==> src/rtl/mips_multicycle_ctrl_if.sv <==
// Control/datapath bundle for the multi-cycle MIPS controller.
// master = controller side, slave = datapath side.
interface mips_multicycle_ctrl_if;
  logic [5:0] opcode;
  logic [5:0] funct;
  logic       zero;
  logic       mem_ready;
  logic       pc_write;
  logic       i_or_d;
  logic       mem_read;
  logic       mem_write;
  logic       ir_write;
  logic       reg_dst;
  logic       mem_to_reg;
  logic       reg_write;
  logic       link;
  logic       alu_src_a;
  logic [1:0] alu_src_b;
  logic [1:0] alu_op;
  logic [1:0] pc_source;
  logic       instr_done;
  logic       illegal_op;
  logic       mem_timeout;
  logic [3:0] state;

  modport master (
    input  opcode, funct, zero, mem_ready,
    output pc_write, i_or_d, mem_read, mem_write, ir_write, reg_dst, mem_to_reg,
           reg_write, link, alu_src_a, alu_src_b, alu_op, pc_source,
           instr_done, illegal_op, mem_timeout, state
  );

  modport slave (
    output opcode, funct, zero, mem_ready,
    input  pc_write, i_or_d, mem_read, mem_write, ir_write, reg_dst, mem_to_reg,
           reg_write, link, alu_src_a, alu_src_b, alu_op, pc_source,
           instr_done, illegal_op, mem_timeout, state
  );
endinterface

==> src/rtl/mips_multicycle_ctrl.sv <==
// Multi-cycle MIPS control FSM: sequences fetch/decode/execute/memory/writeback
// over a shared ALU and one variable-latency memory, aborting stalled accesses.
module mips_multicycle_ctrl #(
  parameter int unsigned WAIT_LIMIT = 15
) (
  input  logic                   clk,
  input  logic                   rst_n,
  mips_multicycle_ctrl_if.master bus
);

  typedef enum logic [3:0] {
    S_FETCH    = 4'd0,
    S_DECODE   = 4'd1,
    S_MEM_ADDR = 4'd2,
    S_MEM_RD   = 4'd3,
    S_MEM_WB   = 4'd4,
    S_MEM_WR   = 4'd5,
    S_R_EXEC   = 4'd6,
    S_R_WB     = 4'd7,
    S_BRANCH   = 4'd8,
    S_JUMP     = 4'd9,
    S_I_EXEC   = 4'd10,
    S_I_WB     = 4'd11,
    S_JR       = 4'd12,
    S_JAL      = 4'd13
  } state_t;

  localparam logic [7:0] WAIT_LIMIT_C = 8'(WAIT_LIMIT);

  localparam logic [5:0] OP_RTYPE = 6'h00;
  localparam logic [5:0] OP_J     = 6'h02;
  localparam logic [5:0] OP_JAL   = 6'h03;
  localparam logic [5:0] OP_BEQ   = 6'h04;
  localparam logic [5:0] OP_BNE   = 6'h05;
  localparam logic [5:0] OP_ADDI  = 6'h08;
  localparam logic [5:0] OP_SLTI  = 6'h0A;
  localparam logic [5:0] OP_ANDI  = 6'h0C;
  localparam logic [5:0] OP_ORI   = 6'h0D;
  localparam logic [5:0] OP_LW    = 6'h23;
  localparam logic [5:0] OP_SW    = 6'h2B;
  localparam logic [5:0] FN_JR    = 6'h08;

  state_t     state_q, state_d;
  logic [7:0] wait_q, wait_d;

  logic       mem_state_s, stalled_s, timeout_s;
  logic       pc_write_s, i_or_d_s, mem_read_s, mem_write_s, ir_write_s;
  logic       reg_dst_s, mem_to_reg_s, reg_write_s, link_s, alu_src_a_s;
  logic [1:0] alu_src_b_s, alu_op_s, pc_source_s;
  logic       instr_done_s, illegal_op_s;

  // Stall tracking: counter only survives while a memory state keeps waiting.
  always_comb begin
    mem_state_s = (state_q == S_FETCH) || (state_q == S_MEM_RD) || (state_q == S_MEM_WR);
    stalled_s   = mem_state_s && !bus.mem_ready;
    timeout_s   = stalled_s && (wait_q == WAIT_LIMIT_C);
    if (stalled_s && !timeout_s) begin
      wait_d = wait_q + 8'd1;
    end else begin
      wait_d = 8'd0;
    end
  end

  // Next-state and datapath control decode.
  always_comb begin
    state_d      = state_q;
    pc_write_s   = 1'b0;
    i_or_d_s     = 1'b0;
    mem_read_s   = 1'b0;
    mem_write_s  = 1'b0;
    ir_write_s   = 1'b0;
    reg_dst_s    = 1'b0;
    mem_to_reg_s = 1'b0;
    reg_write_s  = 1'b0;
    link_s       = 1'b0;
    alu_src_a_s  = 1'b0;
    alu_src_b_s  = 2'b00;
    alu_op_s     = 2'b00;
    pc_source_s  = 2'b00;
    instr_done_s = 1'b0;
    illegal_op_s = 1'b0;

    case (state_q)
      S_FETCH: begin
        mem_read_s  = 1'b1;
        alu_src_b_s = 2'b01;
        if (bus.mem_ready) begin
          ir_write_s = 1'b1;
          pc_write_s = 1'b1;
          state_d    = S_DECODE;
        end else begin
          // A timed-out fetch simply retries from the same PC.
          state_d = S_FETCH;
        end
      end
      S_DECODE: begin
        alu_src_b_s = 2'b11;
        case (bus.opcode)
          OP_RTYPE: begin
            if (bus.funct == FN_JR) begin
              state_d = S_JR;
            end else begin
              state_d = S_R_EXEC;
            end
          end
          OP_LW, OP_SW:                      state_d = S_MEM_ADDR;
          OP_BEQ, OP_BNE:                    state_d = S_BRANCH;
          OP_J:                              state_d = S_JUMP;
          OP_JAL:                            state_d = S_JAL;
          OP_ADDI, OP_SLTI, OP_ANDI, OP_ORI: state_d = S_I_EXEC;
          default: begin
            illegal_op_s = 1'b1;
            state_d      = S_FETCH;
          end
        endcase
      end
      S_MEM_ADDR: begin
        alu_src_a_s = 1'b1;
        alu_src_b_s = 2'b10;
        if (bus.opcode == OP_SW) begin
          state_d = S_MEM_WR;
        end else begin
          state_d = S_MEM_RD;
        end
      end
      S_MEM_RD: begin
        mem_read_s = 1'b1;
        i_or_d_s   = 1'b1;
        if (bus.mem_ready) begin
          state_d = S_MEM_WB;
        end else if (timeout_s) begin
          state_d = S_FETCH;
        end else begin
          state_d = S_MEM_RD;
        end
      end
      S_MEM_WB: begin
        reg_write_s  = 1'b1;
        mem_to_reg_s = 1'b1;
        instr_done_s = 1'b1;
        state_d      = S_FETCH;
      end
      S_MEM_WR: begin
        mem_write_s = 1'b1;
        i_or_d_s    = 1'b1;
        if (bus.mem_ready) begin
          instr_done_s = 1'b1;
          state_d      = S_FETCH;
        end else if (timeout_s) begin
          state_d = S_FETCH;
        end else begin
          state_d = S_MEM_WR;
        end
      end
      S_R_EXEC: begin
        alu_src_a_s = 1'b1;
        alu_op_s    = 2'b10;
        state_d     = S_R_WB;
      end
      S_R_WB: begin
        reg_write_s  = 1'b1;
        reg_dst_s    = 1'b1;
        instr_done_s = 1'b1;
        state_d      = S_FETCH;
      end
      S_I_EXEC: begin
        alu_src_a_s = 1'b1;
        alu_src_b_s = 2'b10;
        alu_op_s    = 2'b11;
        state_d     = S_I_WB;
      end
      S_I_WB: begin
        reg_write_s  = 1'b1;
        instr_done_s = 1'b1;
        state_d      = S_FETCH;
      end
      S_BRANCH: begin
        alu_src_a_s  = 1'b1;
        alu_op_s     = 2'b01;
        pc_source_s  = 2'b01;
        instr_done_s = 1'b1;
        if (bus.opcode == OP_BNE) begin
          pc_write_s = ~bus.zero;
        end else begin
          pc_write_s = bus.zero;
        end
        state_d = S_FETCH;
      end
      S_JUMP: begin
        pc_write_s   = 1'b1;
        pc_source_s  = 2'b10;
        instr_done_s = 1'b1;
        state_d      = S_FETCH;
      end
      S_JAL: begin
        pc_write_s   = 1'b1;
        pc_source_s  = 2'b10;
        reg_write_s  = 1'b1;
        link_s       = 1'b1;
        instr_done_s = 1'b1;
        state_d      = S_FETCH;
      end
      S_JR: begin
        alu_src_a_s  = 1'b1;
        pc_write_s   = 1'b1;
        pc_source_s  = 2'b11;
        instr_done_s = 1'b1;
        state_d      = S_FETCH;
      end
      default: begin
        state_d = S_FETCH;
      end
    endcase
  end

  // State and wait counter.
  always_ff @(posedge clk or negedge rst_n) begin
    if (!rst_n) begin
      state_q <= S_FETCH;
      wait_q  <= 8'd0;
    end else begin
      state_q <= state_d;
      wait_q  <= wait_d;
    end
  end

  // Strobes are gated by rst_n so nothing leaks while reset is held.
  assign bus.pc_write    = rst_n & pc_write_s;
  assign bus.i_or_d      = rst_n & i_or_d_s;
  assign bus.mem_read    = rst_n & mem_read_s;
  assign bus.mem_write   = rst_n & mem_write_s;
  assign bus.ir_write    = rst_n & ir_write_s;
  assign bus.reg_dst     = rst_n & reg_dst_s;
  assign bus.mem_to_reg  = rst_n & mem_to_reg_s;
  assign bus.reg_write   = rst_n & reg_write_s;
  assign bus.link        = rst_n & link_s;
  assign bus.alu_src_a   = rst_n & alu_src_a_s;
  assign bus.alu_src_b   = rst_n ? alu_src_b_s : 2'b00;
  assign bus.alu_op      = rst_n ? alu_op_s : 2'b00;
  assign bus.pc_source   = rst_n ? pc_source_s : 2'b00;
  assign bus.instr_done  = rst_n & instr_done_s;
  assign bus.illegal_op  = rst_n & illegal_op_s;
  assign bus.mem_timeout = rst_n & timeout_s;
  assign bus.state       = state_q;

endmodule

==> src/flat_wrapper.sv <==
// flat-port wrapper written by rule: the top's interface ports become plain ports
module mips_multicycle_ctrl_flat 
#(
  parameter int unsigned WAIT_LIMIT = 15
)
  (clk, rst_n, bus_opcode, bus_funct, bus_zero, bus_mem_ready, bus_pc_write, bus_i_or_d, bus_mem_read, bus_mem_write, bus_ir_write, bus_reg_dst, bus_mem_to_reg, bus_reg_write, bus_link, bus_alu_src_a, bus_alu_src_b, bus_alu_op, bus_pc_source, bus_instr_done, bus_illegal_op, bus_mem_timeout, bus_state);
  mips_multicycle_ctrl_if bus_i ();
  input  logic clk;
  input  logic rst_n;
  input wire logic [$bits(bus_i.opcode)-1:0] bus_opcode;
  input wire logic [$bits(bus_i.funct)-1:0] bus_funct;
  input wire logic [$bits(bus_i.zero)-1:0] bus_zero;
  input wire logic [$bits(bus_i.mem_ready)-1:0] bus_mem_ready;
  output wire logic [$bits(bus_i.pc_write)-1:0] bus_pc_write;
  output wire logic [$bits(bus_i.i_or_d)-1:0] bus_i_or_d;
  output wire logic [$bits(bus_i.mem_read)-1:0] bus_mem_read;
  output wire logic [$bits(bus_i.mem_write)-1:0] bus_mem_write;
  output wire logic [$bits(bus_i.ir_write)-1:0] bus_ir_write;
  output wire logic [$bits(bus_i.reg_dst)-1:0] bus_reg_dst;
  output wire logic [$bits(bus_i.mem_to_reg)-1:0] bus_mem_to_reg;
  output wire logic [$bits(bus_i.reg_write)-1:0] bus_reg_write;
  output wire logic [$bits(bus_i.link)-1:0] bus_link;
  output wire logic [$bits(bus_i.alu_src_a)-1:0] bus_alu_src_a;
  output wire logic [$bits(bus_i.alu_src_b)-1:0] bus_alu_src_b;
  output wire logic [$bits(bus_i.alu_op)-1:0] bus_alu_op;
  output wire logic [$bits(bus_i.pc_source)-1:0] bus_pc_source;
  output wire logic [$bits(bus_i.instr_done)-1:0] bus_instr_done;
  output wire logic [$bits(bus_i.illegal_op)-1:0] bus_illegal_op;
  output wire logic [$bits(bus_i.mem_timeout)-1:0] bus_mem_timeout;
  output wire logic [$bits(bus_i.state)-1:0] bus_state;
  assign bus_i.opcode = bus_opcode;
  assign bus_i.funct = bus_funct;
  assign bus_i.zero = bus_zero;
  assign bus_i.mem_ready = bus_mem_ready;
  assign bus_pc_write = bus_i.pc_write;
  assign bus_i_or_d = bus_i.i_or_d;
  assign bus_mem_read = bus_i.mem_read;
  assign bus_mem_write = bus_i.mem_write;
  assign bus_ir_write = bus_i.ir_write;
  assign bus_reg_dst = bus_i.reg_dst;
  assign bus_mem_to_reg = bus_i.mem_to_reg;
  assign bus_reg_write = bus_i.reg_write;
  assign bus_link = bus_i.link;
  assign bus_alu_src_a = bus_i.alu_src_a;
  assign bus_alu_src_b = bus_i.alu_src_b;
  assign bus_alu_op = bus_i.alu_op;
  assign bus_pc_source = bus_i.pc_source;
  assign bus_instr_done = bus_i.instr_done;
  assign bus_illegal_op = bus_i.illegal_op;
  assign bus_mem_timeout = bus_i.mem_timeout;
  assign bus_state = bus_i.state;
  mips_multicycle_ctrl #(.WAIT_LIMIT(WAIT_LIMIT)) u_core (.clk(clk), .rst_n(rst_n), .bus(bus_i));
endmodule
==> config.mk <==
export PLATFORM = asap7
export DESIGN_NAME = mips_multicycle_ctrl_flat
export DESIGN_NICKNAME = d
export VERILOG_FILES = /design/src/rtl/mips_multicycle_ctrl_if.sv /design/src/rtl/mips_multicycle_ctrl.sv /design/src/flat_wrapper.sv
export SDC_FILE = /design/constraint.sdc
export NUM_CORES = 1
export LEC_CHECK = 0
export BUFFER_PORTS_ARGS = -buffer_cell BUFx2_ASAP7_75t_R
export CORE_ASPECT_RATIO = 1.4
export CORE_UTILIZATION = 57
export CORNER = TC
export CTS_CLUSTER_SIZE = 24
export DETAILED_ROUTE_END_ITERATION = 8
export PLACE_DENSITY = 0.94
export RECOVER_POWER = 100
export SYNTH_ARGS = -nofsm -noshare
export SYNTH_HDL_FRONTEND = slang
export SYNTH_SLANG_ARGS = --single-unit
==> constraint.sdc <==
# times in ps, capacitances in fF
create_clock -name clk -period 780 [get_ports clk]
set_input_delay 39 -clock clk [delete_from_list [all_inputs] [get_ports clk]]
set_output_delay 39 -clock clk [all_outputs]
set_load 2 [all_outputs]
==> asap7_excerpts/config.mk <==
# Excerpt of asap7/config.mk
# A value set with ?= is a default, which the design's own settings replace.
export DONT_USE_CELLS          = *x1p*_ASAP7* *xp*_ASAP7*
export DONT_USE_CELLS          += SDF* ICG*
export IO_PLACER_H             ?= M4
export IO_PLACER_V             ?= M5
export PLACE_DENSITY ?= 0.60
export MIN_ROUTING_LAYER       ?= M2
export MIN_CLK_ROUTING_LAYER   ?= M4
export MAX_ROUTING_LAYER       ?= M7
==> asap7_excerpts/tech.lef <==
# Excerpt of asap7/lef/asap7_tech_1x_201209.lef
LAYER M2
  TYPE ROUTING ;
  DIRECTION HORIZONTAL ;
  WIDTH 0.018 ;
  PITCH 0.045 0.036 ;
END M2
LAYER M3
  TYPE ROUTING ;
  DIRECTION VERTICAL ;
  PITCH 0.036 ;
  WIDTH 0.018 ;
END M3
LAYER M4
  TYPE ROUTING ;
  DIRECTION HORIZONTAL ;
  PITCH 0.048 ;
  WIDTH 0.024 ;
END M4
LAYER M5
  TYPE ROUTING ;
  DIRECTION VERTICAL ;
  PITCH 0.048 ;
  WIDTH 0.024 ;
END M5
LAYER M6
  TYPE ROUTING ;
  DIRECTION HORIZONTAL ;
  PITCH 0.064 ;
  WIDTH 0.032 ;
END M6
LAYER M7
  TYPE ROUTING ;
  DIRECTION VERTICAL ;
  PITCH 0.064 ;
  WIDTH 0.032 ;
  TYPE ROUTING ;
  DIRECTION VERTICAL ;
END M7
# Excerpt of asap7/lef/asap7sc7p5t_28_R_1x_220121a.lef
SITE asap7sc7p5t
  CLASS CORE ;
  SIZE 0.054 BY 0.270 ;
END asap7sc7p5t
==> asap7_excerpts/setRC.tcl <==
# Excerpt of asap7/setRC.tcl
# Resistance in kohm and capacitance in fF, per um of wire. Final timing uses extracted values instead.
set_layer_rc -layer M2 -resistance 4.62311E-02 -capacitance 1.84542E-01
set_layer_rc -layer M3 -resistance 3.63251E-02 -capacitance 1.53955E-01
set_layer_rc -layer M4 -resistance 2.03083E-02 -capacitance 1.89434E-01
set_layer_rc -layer M5 -resistance 1.93005E-02 -capacitance 1.71593E-01
set_layer_rc -layer M6 -resistance 1.18619E-02 -capacitance 1.76146E-01
set_layer_rc -layer M7 -resistance 1.25311E-02 -capacitance 1.47030E-01
set_wire_rc -signal -resistance 3.23151E-02 -capacitance 1.73323E-01
set_wire_rc -clock -resistance 5.13971E-02 -capacitance 1.44549E-01
==> asap7_excerpts/cells.lib <==
/* Parts of the Liberty data used for synthesis and timing (excerpt, values as in the source). It
   holds, for a selection of cell families, the type with the most total area after synthesis of the
   first run. It also covers part of the worst setup path after synthesis of the first run. Delay
   tables are given for some arcs of that path, cut to the rows and columns near its slews and
   loads. Of an arc's conditions, only those that set its delay on the path are kept. The other
   tables are samples, cut to their first index points. All files have the units and conditions of
   the first. Everything else is left out. */
/* asap7/lib/NLDM/asap7sc7p5t_SEQ_RVT_TT_nldm_220123.lib */
library (asap7sc7p5t_SEQ_RVT_TT_nldm_220123) {
  delay_model : table_lookup;
  capacitive_load_unit (1,ff);
  leakage_power_unit : "1pW";
  time_unit : "1ps";
  voltage_unit : "1V";
  nom_temperature : 25;
  nom_voltage : 0.7;
  operating_conditions (PVT_0P7V_25C) {
    process : 1;
    temperature : 25;
    voltage : 0.7;
  }
  lu_table_template (delay_template_7x7) {
    variable_1 : input_net_transition;
    variable_2 : total_output_net_capacitance;
  }
  power_lut_template (passive_power_template_7x1) {
    variable_1 : input_transition_time;
  }
  cell (DFFASRHQNx1_ASAP7_75t_R) {
    area : 0.37908;
    leakage_power () {
      value : 288.555;
    }
    pin (QN) {
      direction : output;
      function : "IQN";
      max_capacitance : 46.08;
      timing () {
        related_pin : "CLK";
        timing_sense : non_unate;
        timing_type : rising_edge;
        cell_fall (delay_template_7x7) {
          index_1 ("5, 10");
          index_2 ("1.44, 2.88, 5.76");
          values ( \
            "58.133, 67.2161, 80.6453", \
            "59.8579, 68.9454, 82.3745" \
          );
        }
      }
    }
    pin (CLK) {
      direction : input;
      capacitance : 0.462899;
      internal_power () {
        when : "(!D * !RESETN * !SETN * !QN)";
        rise_power (passive_power_template_7x1) {
          index_1 ("5, 10, 20");
          values ( \
            "0.267014, 0.264108, 0.259228" \
          );
        }
      }
    }
    pin (D) {
      direction : input;
      capacitance : 0.561679;
    }
    pin (RESETN) {
      direction : input;
      capacitance : 0.73979;
    }
    pin (SETN) {
      direction : input;
      capacitance : 1.07945;
    }
    ff (IQN,IQNN) {
      clear : "!SETN";
      clocked_on : "CLK";
      next_state : "!D";
      preset : "!RESETN";
    }
  }
}
/* asap7/lib/NLDM/asap7sc7p5t_SIMPLE_RVT_TT_nldm_211120.lib.gz */
library (asap7sc7p5t_SIMPLE_RVT_TT_nldm_211120) {
  lu_table_template (delay_template_7x7_x1) {
    variable_1 : input_net_transition;
    variable_2 : total_output_net_capacitance;
  }
  cell (AND2x4_ASAP7_75t_R) {
    area : 0.1458;
    pin (Y) {
      direction : output;
      function : "(A * B)";
      max_capacitance : 184.32;
      timing () {
        related_pin : "B";
        timing_sense : positive_unate;
        timing_type : combinational;
        cell_rise (delay_template_7x7_x1) {
          index_1 ("5, 10, 20, 40");
          index_2 ("2.88, 5.76");
          values ( \
            "18.6756, 22.2682", \
            "20.1789, 23.7591", \
            "23.3771, 26.9482", \
            "28.2726, 31.9331" \
          );
        }
      }
    }
    pin (A) {
      direction : input;
      capacitance : 1.02282;
    }
    pin (B) {
      direction : input;
      capacitance : 0.986417;
    }
  }
  cell (AND3x1_ASAP7_75t_R) {
    area : 0.08748;
    leakage_power () {
      value : 100.76;
    }
    pin (Y) {
      direction : output;
      function : "(A * B * C)";
      max_capacitance : 46.08;
    }
    pin (A) {
      direction : input;
      capacitance : 0.589755;
    }
    pin (B) {
      direction : input;
      capacitance : 0.553015;
    }
    pin (C) {
      direction : input;
      capacitance : 0.55229;
    }
  }
  cell (NAND2x1_ASAP7_75t_R) {
    area : 0.08748;
    leakage_power () {
      value : 91.2355;
    }
    pin (Y) {
      direction : output;
      function : "(!A) + (!B)";
      max_capacitance : 46.08;
    }
    pin (A) {
      direction : input;
      capacitance : 0.990183;
    }
    pin (B) {
      direction : input;
      capacitance : 0.990331;
    }
  }
  cell (OR2x2_ASAP7_75t_R) {
    area : 0.08748;
    pin (Y) {
      direction : output;
      function : "(A) + (B)";
      max_capacitance : 92.16;
      timing () {
        related_pin : "B";
        timing_sense : positive_unate;
        timing_type : combinational;
        cell_fall (delay_template_7x7_x1) {
          index_1 ("10, 20, 40");
          index_2 ("1.44, 2.88, 5.76");
          values ( \
            "24.0987, 27.5225, 33.2169", \
            "27.3217, 30.7461, 36.4453", \
            "33.2661, 36.7419, 42.4701" \
          );
        }
      }
    }
    pin (A) {
      direction : input;
      capacitance : 0.506717;
    }
    pin (B) {
      direction : input;
      capacitance : 0.520764;
    }
  }
  cell (OR3x1_ASAP7_75t_R) {
    area : 0.08748;
    pin (Y) {
      direction : output;
      function : "(A) + (B) + (C)";
      max_capacitance : 46.08;
      timing () {
        related_pin : "C";
        timing_sense : positive_unate;
        timing_type : combinational;
        cell_fall (delay_template_7x7_x1) {
          index_1 ("20, 40");
          index_2 ("0.72, 1.44, 2.88, 5.76");
          values ( \
            "31.1625, 34.7543, 40.6799, 50.9759", \
            "34.8504, 38.4776, 44.4442, 54.7112" \
          );
        }
      }
    }
    pin (A) {
      direction : input;
      capacitance : 0.591509;
    }
    pin (B) {
      direction : input;
      capacitance : 0.553062;
    }
    pin (C) {
      direction : input;
      capacitance : 0.553348;
    }
  }
  cell (OR4x2_ASAP7_75t_R) {
    area : 0.11664;
    pin (Y) {
      direction : output;
      function : "(A) + (B) + (C) + (D)";
      max_capacitance : 92.16;
      timing () {
        related_pin : "D";
        timing_sense : positive_unate;
        timing_type : combinational;
        cell_fall (delay_template_7x7_x1) {
          index_1 ("20, 40, 80, 160");
          index_2 ("2.88, 5.76");
          values ( \
            "53.0483, 60.4721", \
            "56.423, 63.8221", \
            "62.1038, 69.6292", \
            "70.2597, 78.069" \
          );
        }
      }
    }
    pin (A) {
      direction : input;
      capacitance : 0.594252;
    }
    pin (B) {
      direction : input;
      capacitance : 0.551577;
    }
    pin (C) {
      direction : input;
      capacitance : 0.548324;
    }
    pin (D) {
      direction : input;
      capacitance : 0.565738;
    }
  }
  cell (XOR2x2_ASAP7_75t_R) {
    area : 0.16038;
    pin (Y) {
      direction : output;
      function : "(A * !B) + (!A * B)";
      max_capacitance : 92.16;
      timing () {
        related_pin : "B";
        timing_sense : negative_unate;
        timing_type : combinational;
        when : "A";
        cell_rise (delay_template_7x7_x1) {
          index_1 ("5, 10, 20, 40");
          index_2 ("1.44, 2.88");
          values ( \
            "32.5345, 36.3248", \
            "34.2749, 38.0655", \
            "37.7394, 41.5295", \
            "43.6157, 47.4716" \
          );
        }
      }
    }
    pin (A) {
      direction : input;
      capacitance : 0.920837;
    }
    pin (B) {
      direction : input;
      capacitance : 0.972031;
    }
  }
}
======== Cells and area after synthesis of the first run, for the excerpt's cell types ========
instances and area
  cell type         count  area of all instances (um^2)
  DFFASRHQNx1       12     4.549
  AND3x1            14     1.225
  NAND2x1           8      0.700
  OR3x1             8      0.700
  XOR2x2            4      0.642
  OR2x2             2      0.175
  AND2x4            1      0.146
  OR4x2             1      0.117
  other types (25)  92     8.938
  all cells         142    17.190

======== Cell delays on the worst setup path before layout of the first run ========
No wires, ideal clock.
launch
  path kind ............................... register -> register
  launch clock arrival .................... 0.0 ps
arc by arc
  cell type    pins       edges         slew at the input (ps)  load (fF)  cell delay (ps)  output arrival (ps)
  DFFASRHQNx1  CLK -> QN  rise -> fall  0.0                     3.51       68.4             68.4
  OR4x2        D -> Y     fall -> fall  42.1                    4.07       59.8             128.2
  OR3x1        C -> Y     fall -> fall  26.8                    2.05       38.5             166.7
  OR2x2        B -> Y     fall -> fall  21.3                    1.50       27.9             194.6
  XOR2x2       B -> Y     fall -> rise  11.9                    0.99       33.7             228.3
  AND2x4       B -> Y     rise -> rise  10.9                    0.56       17.6             245.9
at the end point
  arrival ................................. 245.9 ps
  data required time ...................... 761.5 ps
  slack ................................... 515.6 ps

==> results of run 1 <==
## state kept, by name (all words and copies together) (netlist names)
signal,flops
u_core.wait_q,8
u_core.bus.state,4
## synth_stat cells (2+ instances only)
master,n,area (sq um)
AO21x1,6,0.525
OR2x2,2,0.175
AND3x1,14,1.22
BUFx3,2,0.175
AND5x1,5,0.583
OR3x1,8,0.700
AND4x1,11,1.12
OA211x2,2,0.233
OA21x2,6,0.612
NAND2x1,8,0.700
BUFx6f,2,0.292
XOR2x2,4,0.642
XNOR2x2,2,0.321
AOI21x1,2,0.233
NOR3x1,2,0.321
INVx1,14,0.612
NOR2x1,3,0.262
OAI21x1,5,0.583
OR4x1,5,0.510
AND2x2,6,0.525
AO32x1,2,0.233
BUFx2,9,0.656
DFFASRHQNx1,12,4.55
## worst reg2reg max path, delay by kind of cell, from the launching register on
kind | cells | stage delay [ps]
DFF | 1 | 125
and+or+nand+nor | 3 | 132
AOI/OAI and AO/OA | 2 | 42
## power by group
| group | internal [mW] | switching (mW) |
|---|---|---|
| sequential | 0.0172 | 0.0132 |
| clock | 0.00397 | 0.00525 |
| combinational | 0.0303 | 0.0289 |
## metal layers
| layer | vias up | share of wire | wire [um] |
|---|---|---|---|
| M6 | 0 | 0 | 0 |
| M7 | - | 0 | 0 |
| M2 | 752 | 0.28 | 94 |
| M3 | 98 | 0.56 | 189 |
| M4 | 24 | 0.11 | 36 |
| M5 | 0 | 0.053 | 18 |
| M1 | 576 | - | - |
## cell type report
type                       count  area [sq um]
sequential                    12          4.55
tie                           12         0.525
fill                         159          7.63
multi-input combinational    100          10.7
inverter                      16         0.816
clock buffer                   3         0.219
timing repair buffer          38          2.77
tap                           46          1.34
## worst min path at each step
stage | end | slack (ps) | depth (start not counted)
6_report | u_core.wait_q[6] | 9 | 1
5_1_grt | u_core.wait_q[6] | 9 | 1
4_1_cts | u_core.wait_q[6] | 10 | 1
3_5_place_dp | u_core.wait_q[6] | 57 | 1
3_3_place_gp | u_core.wait_q[5] | 57 | 1
2_1_floorplan | u_core.bus.state[0] | 18 | 0
## per-stage QoR
step	area, sq um	util
2_1_floorplan	17.7	-
3_3_place_gp	20.7	0.725
3_5_place_dp	20.7	0.725
4_1_cts	20.9	0.732
5_1_grt	20.9	0.732
6_report	20.9	0.732
## cells by family after synthesis
kind of cell / Yosys count
compound gates: 25
xor+xnor: 7
buf+inv: 29
flops: 12
other cells: 1
simple gates: 68
==> impl_metrics.tcl, run 1 <==
set metrics [dict create \
    status "finished clean" \
    cts_buffers 3 \
    async_flop_share 1.00 \
    period_needed_ps 377 \
    m4_usage 0.0337 \
    path_class "reg -> out" \
    rows 23 \
    grt_pass1_wl_um 556 \
    postSynthCellCount 142 \
    synth_flop_cell "DFFASRHQNx1" \
    cp_data_arrival_time_ps 338 \
    vdd_ir_drop_max_uv 2930 \
    drtAntennaViolNets 0 \
    hold_ws_ps 8.79 \
    seq_area_frac_synth 0.265 \
    syn2layout_area_growth_pct 21.5 \
    hp-class "in -> async" \
    final_common_cell "BUFx2" \
    path_clk_slew_ps 20 \
    grt.total_usage 0.0766 \
    cp.depth 5 \
    cpMostUsedCell "AND3x1" \
    timing.rr.start "u_core.bus.state[0]" \
    crit_family "simple AND/OR/NAND/NOR gates" \
    cp_max_fo 17 \
    crit_path_top_delay_cell "DFFASRHQNx1" \
    cts_num_sinks 12 \
    num_antenna_cells 0 \
    required_ps 741 \
    cts_tree "built" \
    cts_resized 0 \
    final_cell_mix "BUFx2, INVx1, AND3x1" \
    slew_headroom 0.497 \
    drive_gt1_frac 0.381 \
    synth_comb_area_leader "simple AND/OR/NAND/NOR gates" \
    r2r_slack_ps 477 \
    boundaryPins 39 \
    initial_utilization 0.603 \
    leakage_nw 16.4 \
    drt_iter0_drc 85 \
    power_density_nw_per_um2 4730 \
    layout.cells.non_filler 227 \
    ctsHoldBuffers 0 \
    regToRegEndpoint "u_core.bus.state[2]" \
    yosys_warnings 1 \
    grt_remaining_overflow 0 \
    ys_seq_elements 12 \
    place_congestion 0.531 \
    worstMarginPinSlew_ps 161 \
    core_sq_um 28.5 \
    grt_pass1_vias 1375 \
    nNetsFinal 199 \
    power_mw 0.0988 \
    fin_skew_ps 2.81 \
    synth_compound_area_frac 0.159 \
    syn_area_sq_um 17.2 \
    postCtsSetupBuffers 0 \
    drc 0 \
    use_m2 0.125 \
    cp-end-kind "output port" \
    drv_slew 0 \
    busiest_layer "M3" \
    path_buf_inv 1 \
    die_area_sq_um 56.4 \
    synth-simple-area-share 0.395 \
    rsz0062_at_grt "no" \
    htreeDepth 1 \
    critPathLaunchType "register" \
    grt_start_max_net_pins 32 \
    cp-endpoint "bus_mem_timeout" \
    r2r_cells 5 \
    vias_per_cell 6.39 \
    m3_usage 0.180 \
    finalHoldViolCount 0 \
    num_vias 1450 \
    clock.fmax_ghz 2.65 \
    yosys.area_share.adder 0 \
    avgSynthCellArea_sq_um 0.121 \
    layout_setup_ws_ps 403 \
    post-place-ws_ps 448 \
    dpl.hpwl_um 281 \
    first_pass_iters 4 \
    die_x_um 6.64 \
    max_stage_delay_ps 125 \
    root_buffer "BUFx2" \
    cp_cell_sequence "AND3x1, AO21x1, AND3x1, AND3x1, BUFx2" \
    insertion_delay_ps 40 \
    clock_path_buffers 2 \
    wl_um 338 \
    synth_cell_types 33 \
    fin_crit_sh 0.484 \
    final.setup.tns_ps 0 \
    port_buffers 38 \
    setup_viol 0 \
    synth-xor-area-share 0.0662 \
    drt-wirelength-per-cell_um 1.49 \
    fp.dieH_um 8.50 \
    crit_path_start "u_core.bus.state[0]" \
    cap_violations 0 \
    placed_cells 224 \
]
(Power assumes the default switching activity.)
==> run 2: changes to the inputs <==
--- a/config.mk
+++ b/config.mk
@@ -7,11 +7,11 @@
 export LEC_CHECK = 0
 export BUFFER_PORTS_ARGS = -buffer_cell BUFx2_ASAP7_75t_R
 export CORE_ASPECT_RATIO = 1.4
-export CORE_UTILIZATION = 57
+export CORE_UTILIZATION = 48
 export CORNER = TC
 export CTS_CLUSTER_SIZE = 24
 export DETAILED_ROUTE_END_ITERATION = 8
-export PLACE_DENSITY = 0.94
+export PLACE_DENSITY = 0.85
 export RECOVER_POWER = 100
 export SYNTH_ARGS = -nofsm -noshare
 export SYNTH_HDL_FRONTEND = slang
==> constraint.sdc (replaced) <==
# times in ps, capacitances in fF
create_clock -name clk -period 310 [get_ports clk]
set_input_delay 15.5 -clock clk [delete_from_list [all_inputs] [get_ports clk]]
set_output_delay 15.5 -clock clk [all_outputs]
set_load 2 [all_outputs]
==> run 2 against run 1 <==
Compared with the run above: cell area up 4.5%; largest cell class unchanged; sequential power up 90%; global-route usage down 0.33 points; routed wire length up 10%; highest routed layer unchanged; utilization down 8.9 points; setup slack worse by 390 ps; combinational power rose to 3.0 times the previous value.
==> impl_metrics.tcl, run 2 (synthesized netlist as in run 1, its figures left out) <==
set metrics [dict create \
    worstMarginPinSlew_ps 112 \
    cts_num_sinks 12 \
    grt_pass1_wl_um 617 \
    drt-wirelength-per-cell_um 1.55 \
    vdd_ir_drop_max_uv 4980 \
    p_switching_mw 0.123 \
    power_mw 0.269 \
    cp_data_arrival_time_ps 282 \
    cp-end-kind "output port" \
    die_x_um 7.06 \
    num_vias 1499 \
    path_clk_slew_ps 21 \
    required_ps 295 \
    setup_viol 0 \
    core_sq_um 33.9 \
    clock.fmax_ghz 3.37 \
    path_class "reg -> out" \
    slew_headroom 0.651 \
    rows 25 \
    rsz0062_at_grt "no" \
    first_pass_iters 2 \
    hp-class "in -> async" \
    num_antenna_cells 0 \
    drt_iter0_drc 79 \
    crit_path_top_delay_cell "DFFASRHQNx1" \
    syn2layout_area_growth_pct 27.0 \
    final.setup.tns_ps 0 \
    die_area_sq_um 64.1 \
    place_congestion 0.533 \
    status "finished clean" \
    finalHoldViolCount 0 \
    switching_share 0.456 \
    leakage_nw 17.7 \
    wl_um 372 \
    crit_family "simple AND/OR/NAND/NOR gates" \
    path_buf_inv 2 \
    boundaryPins 39 \
    dpl.hpwl_um 298 \
    fin_crit_sh 0.958 \
    critPathLaunchType "register" \
    grt.total_usage 0.0732 \
    port_buffers 38 \
    final_cell_mix "BUFx2, INVx1, AND3x1" \
    layout.cells.non_filler 240 \
    period_needed_ps 297 \
    dr_wl_m3_um 215 \
    grt_pass1_vias 1494 \
    max_stage_delay_ps 77 \
    seqPwrFrac 0.215 \
    final_util 0.644 \
    cap_violations 0 \
    grt_remaining_overflow 0 \
    grt_start_max_net_pins 32 \
    insertion_delay_ps 41 \
    p_clk_frac 0.131 \
    power_density_nw_per_um2 12300 \
    fin_area_sq_um 21.8 \
    placed_area_sq_um 21.1 \
    nNetsFinal 207 \
    cts_buffers 3 \
    intPower_mw 0.147 \
    placed_cells 232 \
    initial_utilization 0.507 \
    cts_tree "built" \
    largest_reg_flops 8 \
    clock_path_buffers 2 \
    m4_wirelength_um 25 \
    htreeDepth 1 \
    vias_per_cell 6.25 \
    p_comb_frac 0.655 \
    drc 0 \
    cp_max_fo 5 \
    fp.dieH_um 9.08 \
    fin_skew_ps 2.65 \
    top_register "u_core.wait_q" \
    n_fill_cell 197 \
    drv_slew 0 \
    drive_gt1_frac 0.416 \
    root_buffer "BUFx2" \
    final_common_cell "BUFx2" \
    cp_cell_sequence "OR4x2, INVx2, AND5x2, AND3x1, BUFx2" \
    wl_m2_um 111 \
    drtAntennaViolNets 0 \
]
[run 2: path summary, 6_finish.rpt]
kind	from	endpoint	slack [ps]	depth (start not counted)
min in group clk	bus_opcode[3]	u_core.bus.state[1]	18	3
max in group asynchronous	rst_n	u_core.wait_q[0]	281	2
worst max register to register	u_core.wait_q[0]	u_core.wait_q[7]	39	5
worst min register to register	u_core.wait_q[3]	u_core.wait_q[3]	72	2
worst min-delay path	rst_n	u_core.wait_q[5]	2	2
worst max-delay path	u_core.wait_q[0]	bus_mem_timeout	13	5
[run 2: power groups by stage]
stage | Clock [mW] | Combinational, mW | Sequential, mW
global placement | 0 | 0.169 | 0.0594
finish | 0.0352 | 0.176 | 0.0578
CTS | 0.0352 | 0.174 | 0.0580
global route | 0.0370 | 0.184 | 0.0586
detailed placement | 0 | 0.171 | 0.0602
floorplan | 0 | 0.157 | 0.0506
[run 2: layout make-up]
cell class                      count  area, sq um  area share
Inverter                           16        0.816      0.0374
Tie cell                           12        0.525      0.0240
Tap cell                           50         1.46      0.0668
Clock buffer                        4        0.394      0.0180
Multi-Input combinational cell    100         10.7       0.489
Timing Repair Buffer               46         3.41       0.156
Sequential cell                    12         4.55       0.208
[run 2: per-stage QoR]
stage                     setup WS, ps  hold WS [ps]
after detailed placement          36.9          34.3
after CTS                         4.02          2.98
final                             12.9          1.71
after global routing              5.03          1.63
after global placement            43.1          34.1
after floorplan                   45.6         -5.66
[run 2: timing repair]
| item | CTS | global route |
|---|---|---|
| resized for setup | 0 | 1 |
| pin swaps | 0 | 1 |
| hold endpoints to repair | 12 | 0 |
| endpoints found under the setup margin | 1 | 1 |
| setup buffers | 1 | 2 |
| hold buffers | 1 | 0 |
[run 2: metal layers]
layer / part of all wire / track usage / vias up
M1: - / - / 591
M4: 0.067 / 0.0221 / 24
M7: 0 / 0 / -
M6: 0 / 0 / 0
M2: 0.30 / 0.130 / 807
M3: 0.58 / 0.174 / 77
M5: 0.051 / 0.0248 / 0
==> run 3: changes to the inputs <==
--- a/config.mk
+++ b/config.mk
@@ -12,7 +12,7 @@
 export CTS_CLUSTER_SIZE = 24
 export DETAILED_ROUTE_END_ITERATION = 8
 export PLACE_DENSITY = 0.85
-export RECOVER_POWER = 100
+export RECOVER_POWER = 50
 export SYNTH_ARGS = -nofsm -noshare
 export SYNTH_HDL_FRONTEND = slang
 export SYNTH_SLANG_ARGS = --single-unit
==> run 3 against run 2 <==
Compared with the run above: via count hardly changed; combinational power hardly changed; register-to-register slack hardly changed; critical path type unchanged; flip-flop and latch count stayed put; setup slack hardly changed; fmax hardly changed; routed wire length stayed put; power is 0.47% higher; clock skew stayed put; sequential share of layout area hardly changed; final cell count stayed put; non-clock buffer count stayed put.
==> impl_metrics.tcl, run 3 (synthesized netlist as in run 1, its figures left out) <==
set metrics [dict create \
    placed_area_sq_um 21.1 \
    crit_path_top_delay_cell "DFFASRHQNx1" \
    wl_um 372 \
    dpl.hpwl_um 298 \
    clock_path_buffers 2 \
    status "finished clean" \
    rsz0062_at_grt "no" \
    path_class "reg -> out" \
    vias_per_cell 6.25 \
    root_buffer "BUFx2" \
    hold_ws_ps 1.68 \
    top_register "u_core.wait_q" \
    worstMarginPinSlew_ps 112 \
    wl_m2_um 112 \
    setup_viol 0 \
    syn2layout_area_growth_pct 27.1 \
    p_clk_frac 0.130 \
    grt_remaining_overflow 0 \
    drc 0 \
    path_clk_slew_ps 21 \
    cts_buffers 3 \
    period_needed_ps 297 \
    boundaryPins 39 \
    initial_utilization 0.507 \
    critPathLaunchType "register" \
    grt_pass1_wl_um 617 \
    nNetsFinal 207 \
    drv_slew 0 \
    drive_gt1_frac 0.416 \
    power_density_nw_per_um2 12400 \
    cap_violations 0 \
    finalHoldViolCount 0 \
    cp_max_fo 5 \
    seqPwrFrac 0.214 \
    port_buffers 38 \
    fin_skew_ps 2.65 \
    p_comb_frac 0.656 \
    max_stage_delay_ps 77 \
    insertion_delay_ps 41 \
    die_x_um 7.06 \
    fp.dieH_um 9.08 \
    layout_setup_ws_ps 12.9 \
    m4_wirelength_um 25 \
    grt.total_usage 0.0732 \
    first_pass_iters 2 \
    num_antenna_cells 0 \
    drt_iter0_drc 79 \
    post-place-ws_ps 36.9 \
    cp_cell_sequence "OR4x2, INVx2, AND5x2, AND3x1, BUFx2" \
    fin_area_sq_um 21.9 \
    num_vias 1500 \
    routed.top_layer "M5" \
    n_fill_cell 197 \
    cp-end-kind "output port" \
    slew_headroom 0.651 \
    hp-class "in -> async" \
    clock.fmax_ghz 3.37 \
    vdd_ir_drop_max_uv 4990 \
    intPower_mw 0.148 \
    largest_reg_flops 8 \
    leakage_nw 17.8 \
    final_common_cell "BUFx2" \
    die_area_sq_um 64.1 \
    switching_share 0.454 \
    final_cell_mix "BUFx2, INVx1, AND3x1" \
    grt_start_max_net_pins 32 \
    core_sq_um 33.9 \
    drt-wirelength-per-cell_um 1.55 \
    cts_tree "built" \
    cts_num_sinks 12 \
    place_congestion 0.533 \
    dr_wl_m3_um 215 \
    p_switching_mw 0.123 \
    rows 25 \
    required_ps 295 \
    fin_crit_sh 0.958 \
    cp_data_arrival_time_ps 282 \
    grt_pass1_vias 1494 \
    drtAntennaViolNets 0 \
    final.setup.tns_ps 0 \
    htreeDepth 1 \
]
run 3: changes by cell type in the layout (fill, tap and decap cells not counted):
cell,change
BUFx2,-2
BUFx3,+2
run 3: what timing repair did:
| action | 4_1_cts | 5_1_grt |
|---|---|---|
| resized for setup | 0 | 1 |
| hold buffers | 1 | 0 |
| setup endpoints to repair | 1 | 1 |
| setup buffers | 1 | 2 |
| gates cloned | 0 | 0 |
| pin swaps | 0 | 1 |
| endpoints found under the hold margin | 12 | 0 |
run 3: final timing paths:
check                           slack (ps)             endpoint        startpoint  cells past startpoint
worst min-delay path                     2     u_core.wait_q[5]             rst_n                      2
max in group asynchronous              281     u_core.wait_q[0]             rst_n                      2
worst max register to register          39     u_core.wait_q[7]  u_core.wait_q[0]                      5
min in group clk                        18  u_core.bus.state[1]     bus_opcode[3]                      3
worst max-delay path                    13      bus_mem_timeout  u_core.wait_q[0]                      5
worst min register to register          72     u_core.wait_q[3]  u_core.wait_q[3]                      2
run 3: power groups by stage:
stage	Combinational (mW)	Sequential, mW	Clock, mW
floorplan	0.157	0.0506	0
global placement	0.169	0.0594	0
detailed placement	0.171	0.0602	0
CTS	0.174	0.0580	0.0352
global route	0.185	0.0587	0.0370
finish	0.178	0.0580	0.0352
run 3: cell type report:
type	instances	area, sq um	area share
multi-input cells	100	10.7	0.488
flip-flops and latches	12	4.55	0.208
repair buffers	46	3.44	0.157
well taps	50	1.46	0.0667
inverters	16	0.816	0.0374
tie cells	12	0.525	0.0240
clock buffers	4	0.394	0.0180
run 3: worst max-delay path, delay by kind of cell, from the launching register on:
kind / cells / cell delay, ps
simple gates: 3 / 131
flops: 1 / 77
buf+inv: 2 / 32
run 3: per-layer routing:
layer | vias to the layer above | global-route usage
M1 | 591 | -
M2 | 808 | 0.130
M3 | 77 | 0.174
M4 | 24 | 0.0221
M5 | 0 | 0.0248
M6 | 0 | 0
M7 | - | 0
run 3: through the flow:
stage / total power, mW / std cells / utilization
floorplan: 0.207 / 153 / -
global placement: 0.228 / 232 / 0.623
detailed placement: 0.231 / 232 / 0.623
CTS: 0.267 / 238 / 0.640
global route: 0.281 / 240 / 0.645
finish: 0.271 / 240 / 0.645
